$ cat src/rtl/lit_cell_pkg.sv
// lit_cell_pkg
// Shared encodings for the SAT clause-bin literal cells.
//   - Variable/literal value encoding (2 bits): free, false, true, conflict.
//   - Saturating free-literal count encoding (2 bits): zero, one, many.
//   - cntInc: bumps a free-literal count by one, saturating at "many".
package lit_cell_pkg;

  localparam logic [1:0] VAL_FREE     = 2'b00;
  localparam logic [1:0] VAL_FALSE    = 2'b01;
  localparam logic [1:0] VAL_TRUE     = 2'b10;
  localparam logic [1:0] VAL_CONFLICT = 2'b11;

  localparam logic [1:0] CNT_ZERO = 2'b00;
  localparam logic [1:0] CNT_ONE  = 2'b01;
  localparam logic [1:0] CNT_MANY = 2'b11;

  // Any nonzero count (including the unused 10 code) becomes "many".
  // A zero count becomes "one".
  function automatic logic [1:0] cntInc(input logic [1:0] cnt);
    return {cnt[1] | cnt[0], 1'b1};
  endfunction

endpackage

$ cat src/rtl/lit_cell.sv
// lit_cell
// One literal cell of a clause row. It holds the literal polarity and
// evaluates it against the current variable value. The cells of a row
// are chained together, and each cell adds to the row's free-literal
// count and to its satisfied, implication and conflict results.
// Ports:
//   clk              in   clock, rising edge
//   rst              in   synchronous active-low reset
//   wr_i             in   load polarity from var_value_i[2:1]
//   var_value_i      in   [2:1] variable value, [0] implied flag (unused here)
//   var_value_o      out  implication drive {value, implied}, zero when idle
//   freelitcnt_pre   in   free-literal count from previous cell
//   freelitcnt_next  out  free-literal count to next cell
//   imp_drv_i        in   clause is unit, free literal drives implication
//   conflict_c_o     out  literal sees a conflicting variable
//   conflict_c_drv_i in   enables conflict reporting
//   clausesat_o      out  literal is currently true
module lit_cell
  import lit_cell_pkg::*;
(
  input  logic       clk,
  input  logic       rst,
  input  logic       wr_i,
  input  logic [2:0] var_value_i,
  output logic [2:0] var_value_o,
  input  logic [1:0] freelitcnt_pre,
  output logic [1:0] freelitcnt_next,
  input  logic       imp_drv_i,
  output logic       conflict_c_o,
  input  logic       conflict_c_drv_i,
  output logic       clausesat_o
);

  // The polarity is stored as the variable value that makes the literal
  // true. Code 00 means there is no literal, and code 11 is reserved.
  logic [1:0] r_lit;

  logic [1:0] w_varVal;
  logic       w_unusedImplied;
  logic       w_litValid;
  logic       w_litFree;
  logic       w_litTrue;

  assign w_varVal        = var_value_i[2:1];
  assign w_unusedImplied = var_value_i[0];

  // Polarity register. Reset takes priority over a write.
  always_ff @(posedge clk) begin
    if (!rst) begin
      r_lit <= VAL_FREE;
    end else if (wr_i) begin
      r_lit <= w_varVal;
    end
  end

  // The reserved code 11 is treated the same as "no literal".
  assign w_litValid = (r_lit == VAL_FALSE) || (r_lit == VAL_TRUE);
  assign w_litFree  = w_litValid && (w_varVal == VAL_FREE);
  assign w_litTrue  = w_litValid && (w_varVal == r_lit);

  // The daisy-chained count passes straight through unless this literal
  // is free.
  always_comb begin
    freelitcnt_next = freelitcnt_pre;
    if (w_litFree) begin
      freelitcnt_next = cntInc(freelitcnt_pre);
    end
  end

  // The implication drive stays all zeros when idle, so that several cells
  // can be ORed onto one variable bus.
  always_comb begin
    var_value_o = 3'b000;
    if (imp_drv_i && w_litFree) begin
      var_value_o = {r_lit, 1'b1};
    end
  end

  assign clausesat_o  = w_litTrue;
  assign conflict_c_o = conflict_c_drv_i && w_litValid && (w_varVal == VAL_CONFLICT);

endmodule

$ cat config.mk
export PLATFORM = ihp-sg13g2
export DESIGN_NAME = lit_cell
export DESIGN_NICKNAME = d
export VERILOG_FILES = /design/src/rtl/lit_cell_pkg.sv /design/src/rtl/lit_cell.sv
export SDC_FILE = /design/constraint.sdc
export NUM_CORES = 1
export LEC_CHECK = 0
export BUFFER_PORTS_ARGS = -buffer_cell sg13g2_buf_2
export CAP_MARGIN = 20
export CORE_AREA = 35 35 98 101
export CTS_CLUSTER_DIAMETER = 200
export DETAILED_ROUTE_END_ITERATION = 16
export DIE_AREA = 0 0 133 136
export HOLD_SLACK_MARGIN = 0.02
export MAX_ROUTING_LAYER = Metal4
export PLACE_DENSITY = 0.3
export SLEW_MARGIN = 20
export SYNTH_ARGS = -nofsm -noshare
export SYNTH_HDL_FRONTEND = slang
export SYNTH_SLANG_ARGS = --single-unit
$ cat constraint.sdc
create_clock -name clk -period 1.12 [get_ports clk]
set_input_delay 0.168 -clock clk [delete_from_list [all_inputs] [get_ports clk]]
set_output_delay 0.168 -clock clk [all_outputs]
set_load 0.03 [all_outputs]
==> results.toml, run 1 <==
[run_status]
outcome = "finished, final reports clean"

[sta]
finClkSkew_ps = 0
fanout_violations = 0
rsz0062_at_grt = "no"
period_minus_slack_ps = 1010
timing.fmax_ghz = 0.988
worstMarginPinSlew_ps = 123
slew_viol_final = 0
hold_viol_final = 0
finalCritPeriodShare_pct = 90.4
max-slew-margin-rel_pct = 95.1
setup_viol = 0
finalSetupTns_ps = 0

[clocking]
cts_buffers = 3
post-cts-setup-buffers = 0
cts_max_level = 1
cts_resized = 0
cts_max_path_buffers = 2
clock_latency_ps = 130
clkSinkCount = 2
clk_pin_slew_worst_paths_ps = 20
cts_root_buf = "buf_2"
cts_hold_buffers = 0
cts_tree = "built"

[die]
ios = 17
fp.dieW_um = 133
core_um2 = 3800
tapcell.inserted = 0
dieArea_um2 = 18100
die_h_um = 136
row_count = 16
start_util_pct = 8.40

[min_path]
min_from = "rst"
hold_class = "input pin to register"
holdPathStages = 2
whs_endpoint = "r_lit[1]"

[drt]
via_per_inst = 4.47
wl_metal2_um = 674
num_vias = 192
drt-total-wl_um = 1230
wl_metal3_um = 558
dr.first_iter.drc_count = 2
first_pass_iters = 2
drc = 0
ant_nets = 0
wl_metal4_um = 0
wl_per_cell_um = 28.7

[place]
dp_hpwl_um = 1100
gp_congestion = 0.576
dpl-instance-area_um2 = 463
io_buffers = 15

[global_route]
overflow = 0
grt_max_degree = 7
track_usage_pct = 1.34
grt_first_pass_wirelength_um = 1550
grt_pass1_vias = 191
antenna_found_initial = 0

[synth]
synth_compound_area_share_pct = 9.66
synth_xor_xnor_area_share_pct = 4.55
yosys.area_share.simple_pct = 43.2
synth_top_cells_by_area = "dfrbpq_1, and2_1, nand2_1"
synth.area.mux_share_pct = 6.25
synth_top_area_share_pct = 30.7
ys_ff_latch = 2
syn-mean-instance-area_um2 = 13.3
synthCells = 24
synth_area_um2 = 319
yosysSeqAreaShare_pct = 30.7
yosys.area.top_type = "dfrbpq_1"
synth_cell_types = 16
yosys_warnings = 1
synth_comb_area_leader = "simple AND/OR/NAND/NOR gates"

[worst_setup_path]
required_ps = 950
cp.arrival_ps = 840
critPathKind = "register to primary output"
timing.rr.start = "r_lit[0]"
end_kind = "primary output"
cp_max_fo = 5
start_kind = "register"
reg2reg_slack_ps = 540
r2r_end = "r_lit[0]"
reg2reg_depth = 3

[power_and_ir_drop]
p_sw_share_pct = 23.0
p_int_uw = 175
p_leak_uw = 0.205
peakVddDrop_uv = 881
pwr-share-comb_pct = 20.6
pwr-share-seq_pct = 45.5
power.density_nw_per_um2 = 465
clockPowerShare_pct = 33.9
switchingPower_uw = 52.5

[layout]
area_growth_pct = 53.4
layout_commonest_cell = "buf_2"
finalInstanceArea_um2 = 490
reg.largest.list = "r_lit x2"
final_layout_size_suffix_gt1_share_pct = 51.2
top_register = "r_lit"
largest_register_ffs = 2
n_antenna_cell = 0
final_cell_mix = "buf_2, and2_1, nand2_1"
nets = 55

[flow_run]
drv_cap = 0
-- worst max-delay path, cell delays in order (launching register included) --
cell	delay, ps
dfrbpq_1	210
xnor2_1	140
nor3_2	120
a21o_1	130
buf_2	110
-- power by group through the flow --
stage          logic, µW  registers, µW  clock network [µW]
2_1_floorplan       25.6            104                   0
3_3_place_gp        48.6            104                   0
3_5_place_dp        48.4            104                   0
4_1_cts             48.5            103                80.4
5_1_grt             51.4            104                85.5
6_report            47.0            104                77.2
-- cells in the mapped netlist (all sizes together) --
library cell and count:
mux2 1, xnor2 1, tiehi 1, or4 1, a21o 1, nor2 2
nand3 1, nor3 2, inv 2, dfrbpq 2, o21ai 2, nand3b 1
or2 1, and2 3, nand2 3
-- worst max-delay path by stage --
| stage | startpoint | to | slack (ps) |
|---|---|---|---|
| 2_1_floorplan | var_value_i[1] | var_value_o[1] | 320 |
| 3_3_place_gp | r_lit[1] | freelitcnt_next[1] | 240 |
| 3_5_place_dp | r_lit[1] | freelitcnt_next[1] | 230 |
| 4_1_cts | r_lit[1] | freelitcnt_next[1] | 80 |
| 5_1_grt | r_lit[1] | freelitcnt_next[1] | 40 |
| 6_report | r_lit[1] | freelitcnt_next[1] | 110 |
-- routing by layer --
layer	part of all wire [%]	global-route usage [%]
Metal3	45	1.62
Metal5	0	-
Metal2	55	2.31
Metal4	0	0
-- final cells by class --
| class | count | area (µm²) |
|---|---|---|
| timing repair buffer | 15 | 136 |
| inverter | 2 | 10.9 |
| sequential | 2 | 98.0 |
| clock buffer | 3 | 27.2 |
| tie | 2 | 14.5 |
| multi-input combinational | 19 | 203 |
| fill | 308 | 3310 |
-- stage by stage --
| step | utilization, % | hold slack (ps) | cells | setup slack, ps | power, µW |
|---|---|---|---|---|---|
| CTS | 12.9 | 189 | 43 | 84.0 | 232 |
| detailed placement | 12.2 | 328 | 40 | 229 | 153 |
| finish | 12.9 | 192 | 43 | 108 | 228 |
| global route | 12.9 | 191 | 43 | 41.4 | 241 |
| global placement | 12.2 | 329 | 40 | 241 | 153 |
| floorplan | - | 255 | 25 | 321 | 129 |
-- cell families (layout without fill, tap and decap cells) --
logic type / after synthesis / after routing
simple gates: 14 / 14
compound gates: 3 / 3
flops: 2 / 2
buf+inv: 2 / 20
other cells: 1 / 2
xor+xnor: 1 / 1
mux: 1 / 1
Power figures use the tool's default switching activity.
==> run 2, diff against run 1 <==
- ABC_AREA: unset -> 1
- PLACE_DENSITY: 0.3 -> unset
- PLACE_DENSITY_LB_ADDON: unset -> 0.12
- TNS_END_PERCENT: unset -> 1
==> results.toml, run 2 <==
[synth]
synth.most_common_cell = "inv_1"
yosys.area.top_type = "dfrbpq_1"
ys_ff_latch = 2
synth_compound_area_share_pct = 14.8
synth_ff_type = "dfrbpq_1"
yosys.area_share.simple_pct = 37.1
synth_area_um2 = 318
yosysSeqAreaShare_pct = 30.9
synth_top_cells_by_area = "dfrbpq_1, nand3_1, inv_1"
yosys_warnings = 1
synth.area.mux_share_pct = 0
synth_xor_xnor_area_share_pct = 4.57
syn-mean-instance-area_um2 = 11.8
synthCells = 27
synth_cell_types = 15
yosys-top-cells-count = "inv_1, nand3_1"
synth_top_area_share_pct = 30.9
synth_comb_area_leader = "simple AND/OR/NAND/NOR gates"

[place]
dp_slack_ps = 279
io_buffers = 15
gp_congestion = 0.575
dp.cells = 43
dpl-instance-area_um2 = 461
dp_hpwl_um = 1200

[clocking]
cts_tree = "built"
cts_max_level = 1
cts_resized = 0
clock_latency_ps = 130
cts_buffers = 3
cts_max_path_buffers = 2
clk_pin_slew_worst_paths_ps = 20
post-cts-setup-buffers = 0
cts_root_buf = "buf_2"
clkSinkCount = 2
cts_hold_buffers = 0

[power_and_ir_drop]
power.density_nw_per_um2 = 480
peakVddDrop_uv = 1320
p_leak_uw = 0.205

[drt]
wl_metal4_um = 0
dr.first_iter.drc_count = 4
num_vias = 207
drc = 0
first_pass_iters = 2
wl_per_cell_um = 28.0
wl_metal2_um = 714
via_per_inst = 4.50
drt-total-wl_um = 1290
wl_metal3_um = 573
ant_nets = 0

[global_route]
track_usage_pct = 1.46
grt_first_pass_wirelength_um = 1740
antenna_found_initial = 0
overflow = 0
grt_pass1_vias = 222
grt_max_degree = 6

[layout]
layout_commonest_cell = "buf_2"
final_cell_mix = "buf_2, inv_1, nand3_1"
final_core_util_pct = 12.8
area_growth_pct = 53.7
final_layout_size_suffix_gt1_share_pct = 45.7
multiInputGateArea_um2 = 180
n_antenna_cell = 0
fillers = 303
finalInstanceArea_um2 = 488
reg.largest.list = "r_lit x2"
largest_register_ffs = 2
nets = 58
fin_cells = 46
seq_area_um2 = 98.0
top_register = "r_lit"

[worst_setup_path]
required_ps = 950
crit_start = "r_lit[1]"
reg2reg_slack_ps = 610
r2r_end = "r_lit[0]"
start_kind = "register"
end_kind = "primary output"
cp_max_fo = 4
reg2reg_depth = 2
cp.arrival_ps = 790
critPathKind = "register to primary output"
timing.rr.start = "r_lit[0]"

[sta]
finalCritPeriodShare_pct = 85.6
setup_viol = 0
finalSetupTns_ps = 0
rsz0062_at_grt = "no"
finClkSkew_ps = 0
slew_viol_final = 0
setup_ws_ps = 161
timing.fmax_ghz = 1.04
max-slew-margin-rel_pct = 94.2
worstMarginPinSlew_ps = 146
fanout_violations = 0
hold_viol_final = 0
period_minus_slack_ps = 959

[die]
tapcell.inserted = 0
die_h_um = 136
dieArea_um2 = 18100
core_um2 = 3800
row_count = 16
ios = 17
start_util_pct = 8.35
fp.dieW_um = 133

[flow_run]
drv_cap = 0

[min_path]
hold_class = "input pin to register"
min_from = "rst"
holdPathStages = 3
whs_endpoint = "r_lit[0]"

[run_status]
outcome = "finished, final reports clean"
run 2: worst max path at each step:
stage                              end  slack (ps)  cells past startpoint
global placement    freelitcnt_next[1]         270                      4
CTS                 freelitcnt_next[1]         130                      4
finish              freelitcnt_next[1]         160                      4
global route        freelitcnt_next[1]          70                      4
floorplan                 conflict_c_o         330                      2
detailed placement  freelitcnt_next[1]         280                      4
run 2: layout make-up:
cell class | instances | area share, %
timing repair buffer | 15 | 27.9
inverter | 6 | 6.69
sequential | 2 | 20.1
clock buffer | 3 | 5.58
tie | 2 | 2.97
multi-input combinational | 18 | 36.8
run 2: per-layer routing:
layer	track usage, %	up-vias	part of all wire (%)
Metal4	0	0	0
Metal3	1.84	0	44
Metal5	-	-	0
Metal2	2.43	80	55
Metal1	-	127	-
run 2: power by group:
part	switching, µW	internal (µW)	total, µW
clock	24.1	51.8	76.1
sequential	3.32	102	105
combinational	30.6	22.4	53.0
run 2: critical path: stages, from the launching register on:
cell,delay (ps)
dfrbpq_1,210
xor2_1,190
nand3_1,100
nand2_1,50
buf_2,110
run 2: cells by family after synthesis:
group / after synthesis
XOR/XNOR: 1
AO/OA/AOI/OAI: 5
AND/OR/NAND/NOR: 12
buffers and inverters: 6
other: 1
flip-flops: 2
run 2: through the flow:
stage / power (µW) / hold WS, ps
5_1_grt: 248 / 223
3_5_place_dp: 161 / 343
4_1_cts: 239 / 207
2_1_floorplan: 135 / 255
3_3_place_gp: 162 / 348
6_report: 234 / 207
